## src/rtl/display_scan_controller_if.sv

```systemverilog
// Load handshake between a BCD value source and the display scan controller.
// The source holds bcd_in stable while load_valid is high and load_ready is low.
interface display_scan_controller_if;
  logic [11:0] bcd_in;
  logic        load_valid;
  logic        load_ready;

  modport master (
    output bcd_in,
    output load_valid,
    input  load_ready
  );

  modport slave (
    input  bcd_in,
    input  load_valid,
    output load_ready
  );
endinterface

```

## src/rtl/display_scan_controller.sv

```systemverilog
// Time-multiplexed 3-digit BCD display scanner with a one-deep load buffer,
// anti-ghost blanking at the start of each slot and optional leading-zero blanking.
module display_scan_controller #(
  parameter int SLOT_CYCLES  = 50000,
  parameter int BLANK_CYCLES = 1000
) (
  input  logic                            clk,
  input  logic                            reset,
  display_scan_controller_if.slave        load_if,
  input  logic                            blank_lz,
  output logic [3:0]                      cur_digit,
  output logic                            enable_pin_1,
  output logic                            enable_pin_2,
  output logic                            enable_pin_3,
  output logic                            frame_done
);

  typedef enum logic [1:0] {
    SLOT_UNITS    = 2'd0,
    SLOT_TENS     = 2'd1,
    SLOT_HUNDREDS = 2'd2
  } slot_e;

  localparam logic [15:0] LAST_T  = 16'(SLOT_CYCLES - 1);
  localparam logic [15:0] BLANK_T = 16'(BLANK_CYCLES);

  slot_e       r_slot;
  logic [15:0] r_t;
  logic [11:0] r_active;
  logic [11:0] r_pending;
  logic        r_pendingFull;
  logic [3:0]  r_curDigit;
  logic [2:0]  r_enables;
  logic        r_frameDone;

  slot_e       w_slotNext;
  logic [15:0] w_tNext;
  logic [11:0] w_activeNext;
  logic [11:0] w_pendingNext;
  logic        w_pendingFullNext;
  logic [3:0]  w_curDigitNext;
  logic [2:0]  w_enablesNext;
  logic        w_frameDoneNext;
  logic        w_lastT;
  logic        w_boundary;
  logic        w_transfer;
  logic [3:0]  w_digitSel;
  logic        w_blanked;
  logic        w_lit;

  // Outputs are computed from the next-cycle state so they can be registered
  // and still line up with the slot/t value they describe.
  always_comb begin
    w_lastT           = (r_t == LAST_T);
    w_boundary        = w_lastT && (r_slot == SLOT_HUNDREDS);
    w_transfer        = load_if.load_valid && !r_pendingFull;
    w_tNext           = w_lastT ? 16'd0 : r_t + 16'd1;
    w_slotNext        = r_slot;
    w_activeNext      = r_active;
    w_pendingNext     = r_pending;
    w_pendingFullNext = r_pendingFull;
    w_digitSel        = 4'hF;
    w_blanked         = 1'b0;
    w_curDigitNext    = 4'hF;
    w_enablesNext     = 3'b111;

    if (w_lastT) begin
      case (r_slot)
        SLOT_UNITS: w_slotNext = SLOT_TENS;
        SLOT_TENS:  w_slotNext = SLOT_HUNDREDS;
        default:    w_slotNext = SLOT_UNITS;
      endcase
    end

    if (w_boundary && r_pendingFull) begin
      w_activeNext      = r_pending;
      w_pendingFullNext = 1'b0;
    end else if (w_transfer) begin
      w_pendingNext     = load_if.bcd_in;
      w_pendingFullNext = 1'b1;
    end

    // Codes 10..15 count as nonzero, so only a literal 0 can be blanked.
    case (w_slotNext)
      SLOT_UNITS: begin
        w_digitSel = w_activeNext[3:0];
        w_blanked  = 1'b0;
      end
      SLOT_TENS: begin
        w_digitSel = w_activeNext[7:4];
        w_blanked  = blank_lz && (w_activeNext[11:8] == 4'd0) && (w_activeNext[7:4] == 4'd0);
      end
      default: begin
        w_digitSel = w_activeNext[11:8];
        w_blanked  = blank_lz && (w_activeNext[11:8] == 4'd0);
      end
    endcase

    w_lit = (w_tNext >= BLANK_T) && !w_blanked;
    if (w_lit) begin
      w_curDigitNext = w_digitSel;
      case (w_slotNext)
        SLOT_UNITS: w_enablesNext = 3'b110;
        SLOT_TENS:  w_enablesNext = 3'b101;
        default:    w_enablesNext = 3'b011;
      endcase
    end

    w_frameDoneNext = (w_slotNext == SLOT_HUNDREDS) && (w_tNext == LAST_T);
  end

  always_ff @(posedge clk or negedge reset) begin
    if (!reset) begin
      r_slot        <= SLOT_UNITS;
      r_t           <= 16'd0;
      r_active      <= 12'h000;
      r_pending     <= 12'h000;
      r_pendingFull <= 1'b0;
      r_curDigit    <= 4'hF;
      r_enables     <= 3'b111;
      r_frameDone   <= 1'b0;
    end else begin
      r_slot        <= w_slotNext;
      r_t           <= w_tNext;
      r_active      <= w_activeNext;
      r_pending     <= w_pendingNext;
      r_pendingFull <= w_pendingFullNext;
      r_curDigit    <= w_curDigitNext;
      r_enables     <= w_enablesNext;
      r_frameDone   <= w_frameDoneNext;
    end
  end

  assign load_if.load_ready = ~r_pendingFull;
  assign cur_digit          = r_curDigit;
  assign enable_pin_1       = r_enables[2];
  assign enable_pin_2       = r_enables[1];
  assign enable_pin_3       = r_enables[0];
  assign frame_done         = r_frameDone;

endmodule

```

## src/flat_wrapper.sv

```systemverilog
// flat-port wrapper written by rule: the top's interface ports become plain ports
module display_scan_controller_flat 
#(
  parameter int SLOT_CYCLES  = 50000,
  parameter int BLANK_CYCLES = 1000
)
  (clk, reset, blank_lz, cur_digit, enable_pin_1, enable_pin_2, enable_pin_3, frame_done, load_if_bcd_in, load_if_load_valid, load_if_load_ready);
  display_scan_controller_if load_if_i ();
  input  logic clk;
  input  logic reset;
  input  logic blank_lz;
  output logic [3:0] cur_digit;
  output logic enable_pin_1;
  output logic enable_pin_2;
  output logic enable_pin_3;
  output logic frame_done;
  input wire logic [$bits(load_if_i.bcd_in)-1:0] load_if_bcd_in;
  input wire logic [$bits(load_if_i.load_valid)-1:0] load_if_load_valid;
  output wire logic [$bits(load_if_i.load_ready)-1:0] load_if_load_ready;
  assign load_if_i.bcd_in = load_if_bcd_in;
  assign load_if_i.load_valid = load_if_load_valid;
  assign load_if_load_ready = load_if_i.load_ready;
  display_scan_controller #(.SLOT_CYCLES(SLOT_CYCLES), .BLANK_CYCLES(BLANK_CYCLES)) u_core (.clk(clk), .reset(reset), .load_if(load_if_i), .blank_lz(blank_lz), .cur_digit(cur_digit), .enable_pin_1(enable_pin_1), .enable_pin_2(enable_pin_2), .enable_pin_3(enable_pin_3), .frame_done(frame_done));
endmodule
```

## config.mk

```make
export PLATFORM = asap7
export DESIGN_NAME = display_scan_controller_flat
export DESIGN_NICKNAME = d
export VERILOG_FILES = /design/src/rtl/display_scan_controller_if.sv /design/src/rtl/display_scan_controller.sv /design/src/flat_wrapper.sv
export SDC_FILE = /design/constraint.sdc
export NUM_CORES = 1
export LEC_CHECK = 0
export ABC_AREA = 1
export BUFFER_PORTS_ARGS = -buffer_cell BUFx2_ASAP7_75t_R
export CELL_PAD_IN_SITES_DETAIL_PLACEMENT = 0
export CELL_PAD_IN_SITES_GLOBAL_PLACEMENT = 1
export CORE_MARGIN = 0.5
export CORE_UTILIZATION = 49
export CORNER = TC
export DETAILED_ROUTE_END_ITERATION = 16
export PLACE_DENSITY_LB_ADDON = 0.1
export SLEW_MARGIN = 20
export SYNTH_ARGS = -nofsm -noshare
export SYNTH_HDL_FRONTEND = slang
export SYNTH_SLANG_ARGS = --single-unit
export TNS_END_PERCENT = 20
```

## constraint.sdc

```tcl
# times in ps, capacitances in fF
create_clock -name clk -period 452 [get_ports clk]
set_input_delay 22.6 -clock clk [delete_from_list [all_inputs] [get_ports clk]]
set_output_delay 22.6 -clock clk [all_outputs]
set_load 2 [all_outputs]
```

==> flow_metrics.tcl, run 1 <==
set metrics [dict create \
    status "completed" \
    drive_gt1_share_pct 29.3 \
    fill_cells 461 \
    drt_first_pass_iters 2 \
    ys_ff_latch 51 \
    vias_per_cell 5.55 \
    min_period_ps 392 \
    ant_nets 0 \
    cp-start-kind "flop" \
    floorplan.initialDensity_pct 50.5 \
    synth_seq_area_share_pct 44.9 \
    synthCells 300 \
    cts_tree "built" \
    cts_setup_buffers 0 \
    drt_iter0_markers 47 \
    h-tree-depth 2 \
    drv_cap 0 \
    finalPower_mw 0.186 \
    whs_ps 2.39 \
    cts_inserted_buffers 5 \
    wire_per_inst_um 1.46 \
    cts_max_path_buffers 2 \
    insertion_delay_ps 63 \
    post-route-util_pct 61.1 \
    die_area_um2 108 \
    cts.sinks 51 \
    p_leak_nw 37.6 \
    path_class "reg -> reg" \
    clk_pin_slew_worst_paths_ps 57 \
    yosys_warnings 1 \
    crit_fanout 10 \
    path_cells "NOR2x2 -> INVx2 -> NOR2x1 -> NAND2x2 -> NOR2x2 -> NAND2x2 -> NOR2x1 -> NOR2x1 -> NAND2x1 -> NOR3x1 -> AOI21x1 -> NAND2x1" \
    hold_violations 0 \
    crit_family "simple AND/OR/NAND/NOR gates" \
    gr-usage-all-layers_pct 8.24 \
    grt_overflow 0 \
    slew_violations 0 \
    io_pins 25 \
    crit_buf_inv 1 \
    routed_wl_um 697 \
    syn_avg_cell_area_um2 0.144 \
    reg2reg_depth 12 \
    grt_pass1_vias 2409 \
    nNetsFinal 425 \
    n_antenna_cell 0 \
    grt_max_degree 52 \
    grt_first_pass_wirelength_um 1130 \
    drc 0 \
    rsz0062_at_grt "false" \
    dp_hpwl_um 509 \
    critPathSlowestCell "DFFASRHQNx1" \
    die_w_um 10.4 \
    min_period_over_period_pct 86.8 \
    fin_skew_ps 8.72 \
    tns_ps 0 \
    cp_slowest_stage_delay_ps 97 \
    cts-root-buf "BUFx2" \
    vias 2655 \
    portBuffers 24 \
    crit_cells 12 \
    setup_violations 0 \
    peakVddDrop_mv 1.47 \
    crit_path_end_kind "flop" \
    coreArea_um2 85.3 \
    die_h_um 10.4 \
    syn_to_final_growth_pct 20.9 \
    gp_congestion 0.522 \
    critPathMostFrequentCell "NOR2x1" \
    p_per_area_nw_per_um2 3570 \
    tightest_slew_ps 106 \
    slew_headroom_pct 66.9 \
    netlist_area_um2 43.1 \
    place_inst 435 \
    max_freq_mhz 2550 \
    required_ps 493 \
    critPathArrivalTime_ps 433 \
    hold-path-cell-count 4 \
    final_cells 478 \
    hp-class "in -> reg" \
    rows 34 \
    synth_cell_types 28 \
]
## worst paths after layout
path | slack (ps) | from | end
worst max-delay path | 60 | u_core.r_t[6] | u_core.r_enables[0]
worst min-delay path | 2 | load_if_bcd_in[9] | u_core.r_pending[9]
worst max register to register | 60 | u_core.r_t[6] | u_core.r_enables[0]
worst min register to register | 59 | u_core.r_t[0] | u_core.r_t[0]
max in group asynchronous | 389 | reset | u_core.cur_digit[1]
min in group asynchronous | 16 | reset | u_core.r_pendingFull
## logic make-up (layout without fill, tap and decap cells)
group | after synthesis | count (layout) | share of synthesized area [%]
buf+inv | 51 | 111 | 6.36
flops | 51 | 51 | 44.9
compound gates | 46 | 46 | 11.8
xor+xnor | 6 | 6 | 2.23
simple gates | 145 | 145 | 34.6
other cells | 1 | 51 | 0.101
## state kept, by name (all words and copies together) (netlist names)
register and count:
u_core.r_t 16, u_core.r_active 12, u_core.r_pending 12, u_core.cur_digit 4
u_core.r_enables 3, u_core.r_slot 2, u_core.frame_done 1, u_core.r_pendingFull 1
## worst register-to-register path: stages, from the launching register on
cell,delay [ps]
DFFASRHQNx1,97
NOR2x2,30
INVx2,12
NOR2x1,15
NAND2x2,16
NOR2x2,25
NAND2x2,42
NOR2x1,27
NOR2x1,24
NAND2x1,16
NOR3x1,15
AOI21x1,32
NAND2x1,20
## stage by stage
step                area (um^2)  setup slack (ps)
floorplan                  45.3               106
global placement           48.3              66.7
detailed placement         48.3              65.5
CTS                        51.1              58.5
global route               52.1              40.3
finish                     52.1              59.8
## cell usage in the layout (no fill, tap or decap), types with 2 or more instances in the layout
cell type    count
AND2x2          17
AND2x4           3
AND3x1           2
AO21x1          19
AOI21x1          6
AOI221x1         3
BUFx2           62
DFFASRHQNx1     51
INVx1           40
INVx2            4
NAND2x1         33
NAND2x2          8
NAND3x1          7
NOR2x1          55
NOR2x2          10
NOR3x1           6
OA21x2           3
OAI21x1         14
TIEHIx1         51
XOR2x2           6
## layer usage
| metal | vias up | global-route usage (%) | routed length (um) |
|---|---|---|---|
| M7 | - | 0 | 0 |
| M2 | 1469 | 22.9 | 317 |
| M1 | 1089 | - | - |
| M3 | 84 | 14.3 | 323 |
| M6 | 0 | 0 | 0 |
| M5 | 0 | 1.58 | 9 |
| M4 | 13 | 1.98 | 47 |
## area by class of cell
class	count	area (um^2)	area share [%]
multi-input cells	197	21.0	40.3
inverters	44	1.98	3.80
well taps	68	1.98	3.80
flip-flops and latches	51	19.3	37.1
clock buffers	5	0.365	0.699
repair buffers	59	4.71	9.03
tie cells	51	2.23	4.28
clock inverters	3	0.539	1.03
## cell usage after synthesis, drive strengths merged
library cell / n / share of area [%]
NOR3: 6 / 2.2
BUF: 7 / 1.8
XOR2: 6 / 2.2
NOR2: 65 / 15
AND5: 1 / 0.27
OR2: 1 / 0.20
AND3: 2 / 0.41
INV: 44 / 4.6
AOI221: 3 / 1.4
OA21: 3 / 0.71
AND4: 2 / 0.51
DFFASRHQN: 51 / 45
OAI21: 14 / 3.8
NAND2: 41 / 9.4
AOI21: 6 / 1.6
AND2: 20 / 4.5
TIEHI: 1 / 0.10
NAND3: 7 / 2.6
AOI211: 1 / 0.41
AO21: 19 / 3.9
## timing repair
action,4_1_cts,5_1_grt
hold buffers,26,7
gates resized for setup,0,0
hold endpoints to repair,13,32
## power breakdown
group / switching [mW] / leakage [nW] / internal (mW)
Clock: 0.0494 / 0.765 / 0.0165
Sequential: 0.00412 / 8.37 / 0.0944
Combinational: 0.0101 / 28.5 / 0.0114
Total: 0.0637 / 37.6 / 0.122
No activity file was read; power rests on OpenSTA's default activity.
==> inputs of run 2 (changes only) <==
--- a/config.mk
+++ b/config.mk
@@ -10,8 +10,9 @@
 export CELL_PAD_IN_SITES_DETAIL_PLACEMENT = 0
 export CELL_PAD_IN_SITES_GLOBAL_PLACEMENT = 1
 export CORE_MARGIN = 0.5
-export CORE_UTILIZATION = 49
+export CORE_UTILIZATION = 50
 export CORNER = TC
+export CTS_BUF_LIST = BUFx2_ASAP7_75t_R BUFx4_ASAP7_75t_R BUFx8_ASAP7_75t_R
 export DETAILED_ROUTE_END_ITERATION = 16
 export PLACE_DENSITY_LB_ADDON = 0.1
 export SLEW_MARGIN = 20
==> constraint.sdc (replaced) <==
# times in ps, capacitances in fF
create_clock -name clk -period 380 [get_ports clk]
set_input_delay 19 -clock clk [delete_from_list [all_inputs] [get_ports clk]]
set_output_delay 19 -clock clk [all_outputs]
set_load 2 [all_outputs]
==> run 2 against run 1 <==
Effect of this change: cell area grew 2.7%; hold slack is essentially flat; first-iteration DRC count grew 19%; critical path type unchanged; sequential share of layout area shrank 0.99 points; critical endpoint is now u_core.cur_digit[1]; cell count grew 4.2%; utilization grew 2.0 points; combinational power grew 29%; largest power group unchanged.
==> flow_metrics.tcl, run 2 (synthesis results as in run 1) <==
set metrics [dict create \
    cts_tree "built" \
    drive_gt1_share_pct 32.6 \
    peakVddDrop_mv 1.68 \
    slew_headroom_pct 66.8 \
    cts.sinks 51 \
    most-common-layout-cells "BUFx2, NOR2x1, DFFASRHQNx1, TIEHIx1, INVx1" \
    critPathMostFrequentCell "NOR2x2" \
    drt_first_pass_iters 2 \
    largest_reg_flops 16 \
    path_cells "NOR2x2 -> NAND2x2 -> NOR2x2 -> NAND2x2 -> BUFx3 -> AND2x4 -> NOR2x2 -> NOR2x1 -> AOI211x1 -> NAND2x1" \
    largest_register "u_core.r_t" \
    insertion_delay_ps 61 \
    min_period_ps 361 \
    grt_overflow 0 \
    vias_per_cell 5.54 \
    gp_congestion 0.515 \
    layout_commonest_cell "BUFx2" \
    crit_buf_inv 1 \
    portBuffers 24 \
    max_freq_mhz 2770 \
    min_period_over_period_pct 95.0 \
    path_class "reg -> reg" \
    rsz0062_at_grt "false" \
    route.m4.wl_um 56 \
    status "completed" \
    crit_path_end_kind "flop" \
    cts_max_path_buffers 2 \
    die_h_um 10.3 \
    grt_first_pass_wirelength_um 1160 \
    stdcell_area_um2 53.6 \
    drt-m2-wl_um 315 \
    hold_violations 0 \
    hold_start "load_if_bcd_in[10]" \
    n_antenna_cell 0 \
    cp-start-kind "flop" \
    wire_per_inst_um 1.42 \
    dp_hpwl_um 526 \
    io_pins 25 \
    rows 34 \
    r2r_start "u_core.r_t[0]" \
    top_regs "u_core.r_t: 16 flops, u_core.r_active: 12 flops, u_core.r_pending: 12 flops" \
    vias 2757 \
    post-route-util_pct 63.2 \
    crit_family "simple AND/OR/NAND/NOR gates" \
    tns_ps 0 \
    tightest_slew_ps 106 \
    whs_endpoint "u_core.r_pending[10]" \
    required_ps 421 \
    critPathArrivalTime_ps 402 \
    grt_max_degree 25 \
    clk_pin_slew_worst_paths_ps 52 \
    hold-path-cell-count 4 \
    hp-class "in -> reg" \
    cts_inserted_buffers 5 \
    p_leak_nw 39.9 \
    p_per_area_nw_per_um2 4160 \
    wl_m3_um 328 \
    die_w_um 10.3 \
    reg2reg_depth 10 \
    grt_pass1_vias 2492 \
    ff2ff_setup_slack_ps 19 \
    gr-usage-all-layers_pct 8.52 \
    cts-root-buf "BUFx2" \
    fin_skew_ps 7.78 \
    cp_slowest_stage_delay_ps 84 \
    placed_cell_area_um2 48.9 \
    slew_violations 0 \
    ant_nets 0 \
    coreArea_um2 84.8 \
    drv_cap 0 \
    reg2reg_to "u_core.cur_digit[1]" \
    critPathSlowestCell "DFFASRHQNx1" \
    floorplan.initialDensity_pct 50.8 \
    finalPower_mw 0.223 \
    die_area_um2 106 \
    nNetsFinal 445 \
    drc 0 \
    h-tree-depth 2 \
    setup_violations 0 \
    syn_to_final_growth_pct 24.3 \
    routed_wl_um 709 \
    crit_fanout 7 \
    drt_iter0_markers 56 \
]
==> run 2: metrics by stage <==
step,setup slack (ps),hold slack [ps],std cells
after floorplan,34.3,-7.67,350
after global placement,20.7,43.5,442
after detailed placement,10.7,43.7,442
after CTS,5.01,0.258,488
after global routing,3.82,0.933,498
final,19.0,2.42,498
==> run 2: worst max path at each step <==
stage / startpoint / to / depth (start not counted)
6_report: u_core.r_t[0] / u_core.cur_digit[1] / 10
5_1_grt: u_core.r_t[5] / u_core.r_enables[1] / 11
4_1_cts: u_core.r_t[0] / u_core.cur_digit[1] / 10
3_5_place_dp: u_core.r_t[0] / u_core.cur_digit[1] / 10
3_3_place_gp: u_core.r_t[0] / u_core.cur_digit[1] / 10
2_1_floorplan: u_core.r_t[0] / u_core.cur_digit[0] / 11
==> run 2: cell type report <==
type / instances / area [um^2]
clock buffer: 5 / 0.365
inverter: 44 / 1.98
sequential: 51 / 19.3
multi-input combinational: 197 / 21.0
tap: 68 / 1.98
tie: 51 / 2.23
clock inverter: 3 / 0.729
fill: 466 / 31.2
timing repair buffer: 79 / 5.95
==> run 2: power by group <==
group	total (mW)	internal [mW]	switching (mW)
Clock	0.0776	0.0192	0.0583
Sequential	0.117	0.112	0.00478
Combinational	0.0279	0.0151	0.0128
Total	0.223	0.147	0.0759
==> run 2: routing by layer <==
layer / GRT usage, % / up-vias / part of all wire [%]
M1: - / 1129 / -
M2: 23.0 / 1519 / 44
M3: 15.4 / 98 / 46
M4: 2.14 / 11 / 7.9
M5: 1.60 / 0 / 1.3
M6: 0 / 0 / 0
M7: 0 / - / 0
==> run 2: what timing repair did <==
| item | in CTS | in global routing |
|---|---|---|
| gates resized for setup | 0 | 0 |
| setup endpoints to repair | 0 | 5 |
| setup buffers | 0 | 6 |
| hold endpoints to repair | 43 | 10 |
| hold buffers | 38 | 4 |
==> run 2: worst reg2reg max path: cells and delay by family, from the launching register on <==
family / cells / stage delay (ps)
and+or+nand+nor: 8 / 200
DFF: 1 / 84
AOI/OAI and AO/OA: 1 / 30
buffers and inverters: 1 / 28
==> inputs of run 3 (changes only) <==
--- a/config.mk
+++ b/config.mk
@@ -5,7 +5,6 @@
 export SDC_FILE = /design/constraint.sdc
 export NUM_CORES = 1
 export LEC_CHECK = 0
-export ABC_AREA = 1
 export BUFFER_PORTS_ARGS = -buffer_cell BUFx2_ASAP7_75t_R
 export CELL_PAD_IN_SITES_DETAIL_PLACEMENT = 0
 export CELL_PAD_IN_SITES_GLOBAL_PLACEMENT = 1
@@ -15,6 +14,7 @@
 export CTS_BUF_LIST = BUFx2_ASAP7_75t_R BUFx4_ASAP7_75t_R BUFx8_ASAP7_75t_R
 export DETAILED_ROUTE_END_ITERATION = 16
 export PLACE_DENSITY_LB_ADDON = 0.1
+export SKIP_CTS_REPAIR_TIMING = 1
 export SLEW_MARGIN = 20
 export SYNTH_ARGS = -nofsm -noshare
 export SYNTH_HDL_FRONTEND = slang
==> run 3 against run 2 <==
Effect of this change: critical path depth shrank 3; global-route usage grew 0.45 points; sequential share of layout area grew 2.9 points; count of clock-buffer cells in the layout up 1; sequential power is essentially flat; cell area is 7.3% lower; largest power group unchanged.
==> flow_metrics.tcl, run 3 <==
set metrics [dict create \
    drive_gt1_share_pct 37.0 \
    drt_iter0_markers 41 \
    post-route-util_pct 65.3 \
    synth_common_cells "DFFASRHQNx1, INVx1, AND3x1, NOR2x1, NAND2x1" \
    drv_cap 0 \
    hp-class "in -> reg" \
    min_period_over_period_pct 97.8 \
    crit_fanout 6 \
    cts_max_path_buffers 2 \
    syn_avg_cell_area_um2 0.147 \
    min_period_ps 372 \
    syn_to_final_growth_pct 25.9 \
    synthFlopType "DFFASRHQNx1" \
    coreArea_um2 76.0 \
    floorplan.initialDensity_pct 51.8 \
    dp_hpwl_um 522 \
    wire_per_inst_um 1.56 \
    nNetsFinal 408 \
    gr-usage-all-layers_pct 8.97 \
    critPathSlowestCell "DFFASRHQNx1" \
    rows 32 \
    synth_area_leaders "DFFASRHQNx1, AND3x1, NOR2x1" \
    yosys.area.top_type "DFFASRHQNx1" \
    die_h_um 9.88 \
    setup_violations 0 \
    required_ps 433 \
    synth_cell_types 31 \
    slew_violations 0 \
    vias_per_cell 6.16 \
    die_w_um 9.88 \
    drc 0 \
    die_area_um2 97.6 \
    cp-start-kind "flop" \
    p_per_area_nw_per_um2 4230 \
    tightest_slew_ps 105 \
    portBuffers 24 \
    fill_cells 450 \
    grt_first_pass_wirelength_um 1140 \
    path_cells "OR4x1 -> OR5x1 -> OR3x2 -> AND2x2 -> OA22x2 -> OA211x2 -> OR4x2" \
    insertion_delay_ps 58 \
    max_freq_mhz 2690 \
    fin_skew_ps 6.74 \
    layout_commonest_cell "BUFx2" \
    n_antenna_cell 0 \
    synth_seq_area_share_pct 49.0 \
    ys_ff_latch 51 \
    synth_most_common_cell "DFFASRHQNx1" \
    most-common-layout-cells "BUFx2, DFFASRHQNx1, TIEHIx1, INVx1, BUFx3" \
    vias 2810 \
    async_flop_share_pct 100 \
    clk_pin_slew_worst_paths_ps 45 \
    stdcell_area_um2 49.6 \
    drt_first_pass_iters 3 \
    grt_overflow 0 \
    peakVddDrop_mv 1.44 \
    cp_slowest_stage_delay_ps 77 \
    grt_pass1_vias 2472 \
    yosys_warnings 1 \
    ant_nets 0 \
    synth_top_area_share_pct 49.0 \
    netlist_area_um2 39.4 \
    cts_inserted_buffers 5 \
    cts-root-buf "BUFx2" \
    largest_reg_flops 16 \
    path_class "reg -> reg" \
    synthCells 268 \
    top_regs "u_core.r_t: 16 flops, u_core.r_active: 12 flops, u_core.r_pending: 12 flops" \
    status "completed" \
    hold_violations 0 \
    p_leak_nw 40.9 \
    largest_register "u_core.r_t" \
    cts.sinks 51 \
    routed_wl_um 712 \
    crit_path_end_kind "flop" \
    gp_congestion 0.556 \
    cts_tree "built" \
    slew_headroom_pct 67.3 \
    rsz0062_at_grt "false" \
    grt_max_degree 28 \
    critPathArrivalTime_ps 425 \
    placed_cell_area_um2 46.1 \
    h-tree-depth 2 \
    io_pins 25 \
]
## run 3: through the flow
stage | setup WS, ps | hold slack, ps | std cells | setup TNS (ps) | total power [mW]
4_1_cts | -5.11 | -29.6 | 420 | -17.8 | 0.206
5_1_grt | 1.10 | 3.86 | 456 | 0 | 0.217
6_report | 8.37 | 5.61 | 456 | 0 | 0.210
3_5_place_dp | 2.95 | 39.8 | 413 | 0 | 0.139
2_1_floorplan | -7.80 | -7.67 | 318 | -49.1 | 0.132
3_3_place_gp | 7.20 | 38.9 | 413 | 0 | 0.139
## run 3: cells by family after synthesis
kind of cell              synth area share (%)
and+or+nand+nor                           26.5
other                                    0.111
AOI/OAI and AO/OA                         14.8
buffers and inverters                     5.84
DFF                                       49.0
xor gates and xnor gates                  3.70
## run 3: path summary, 6_finish.rpt
| check | start | end | slack [ps] | cells past startpoint |
|---|---|---|---|---|
| hold reg to reg | u_core.r_active[0] | u_core.r_active[0] | 61 | 1 |
| setup / recovery | u_core.r_t[3] | u_core.r_enables[1] | 8 | 7 |
| min in group asynchronous | reset | u_core.r_enables[1] | 10 | 4 |
| setup reg to reg | u_core.r_t[3] | u_core.r_enables[1] | 8 | 7 |
| max in group asynchronous | reset | u_core.r_t[12] | 293 | 5 |
| hold / removal | load_if_bcd_in[2] | u_core.r_pending[2] | 6 | 4 |
## run 3: worst max-delay path: cells and delay by family (launching register included)
kind / cells / cell delay [ps]
flops: 1 / 77
compound gates: 2 / 68
simple gates: 5 / 222
## run 3: cell type report
cell class	instances	area, um^2	share of cell area, %
Clock buffer	6	0.539	1.09
Clock inverter	1	0.0583	0.118
Inverter	29	1.27	2.56
Multi-Input combinational cell	174	18.1	36.4
Sequential cell	51	19.3	39.0
Tap cell	64	1.87	3.76
Tie cell	51	2.23	4.49
Timing Repair Buffer	80	6.27	12.6
## run 3: routing by layer
layer	up-vias	GRT usage, %	wire length, um
M6	0	0	0
M7	-	0	0
M1	1113	-	-
M5	0	2.20	12
M3	111	16.7	342
M4	16	2.40	53
M2	1570	23.1	303
## run 3: report_power, final
group	internal, mW	switching, mW	leakage (nW)
logic	0.0118	0.0115	31.9
registers	0.112	0.00446	8.37
clock network	0.0230	0.0468	0.631
total	0.147	0.0628	40.9
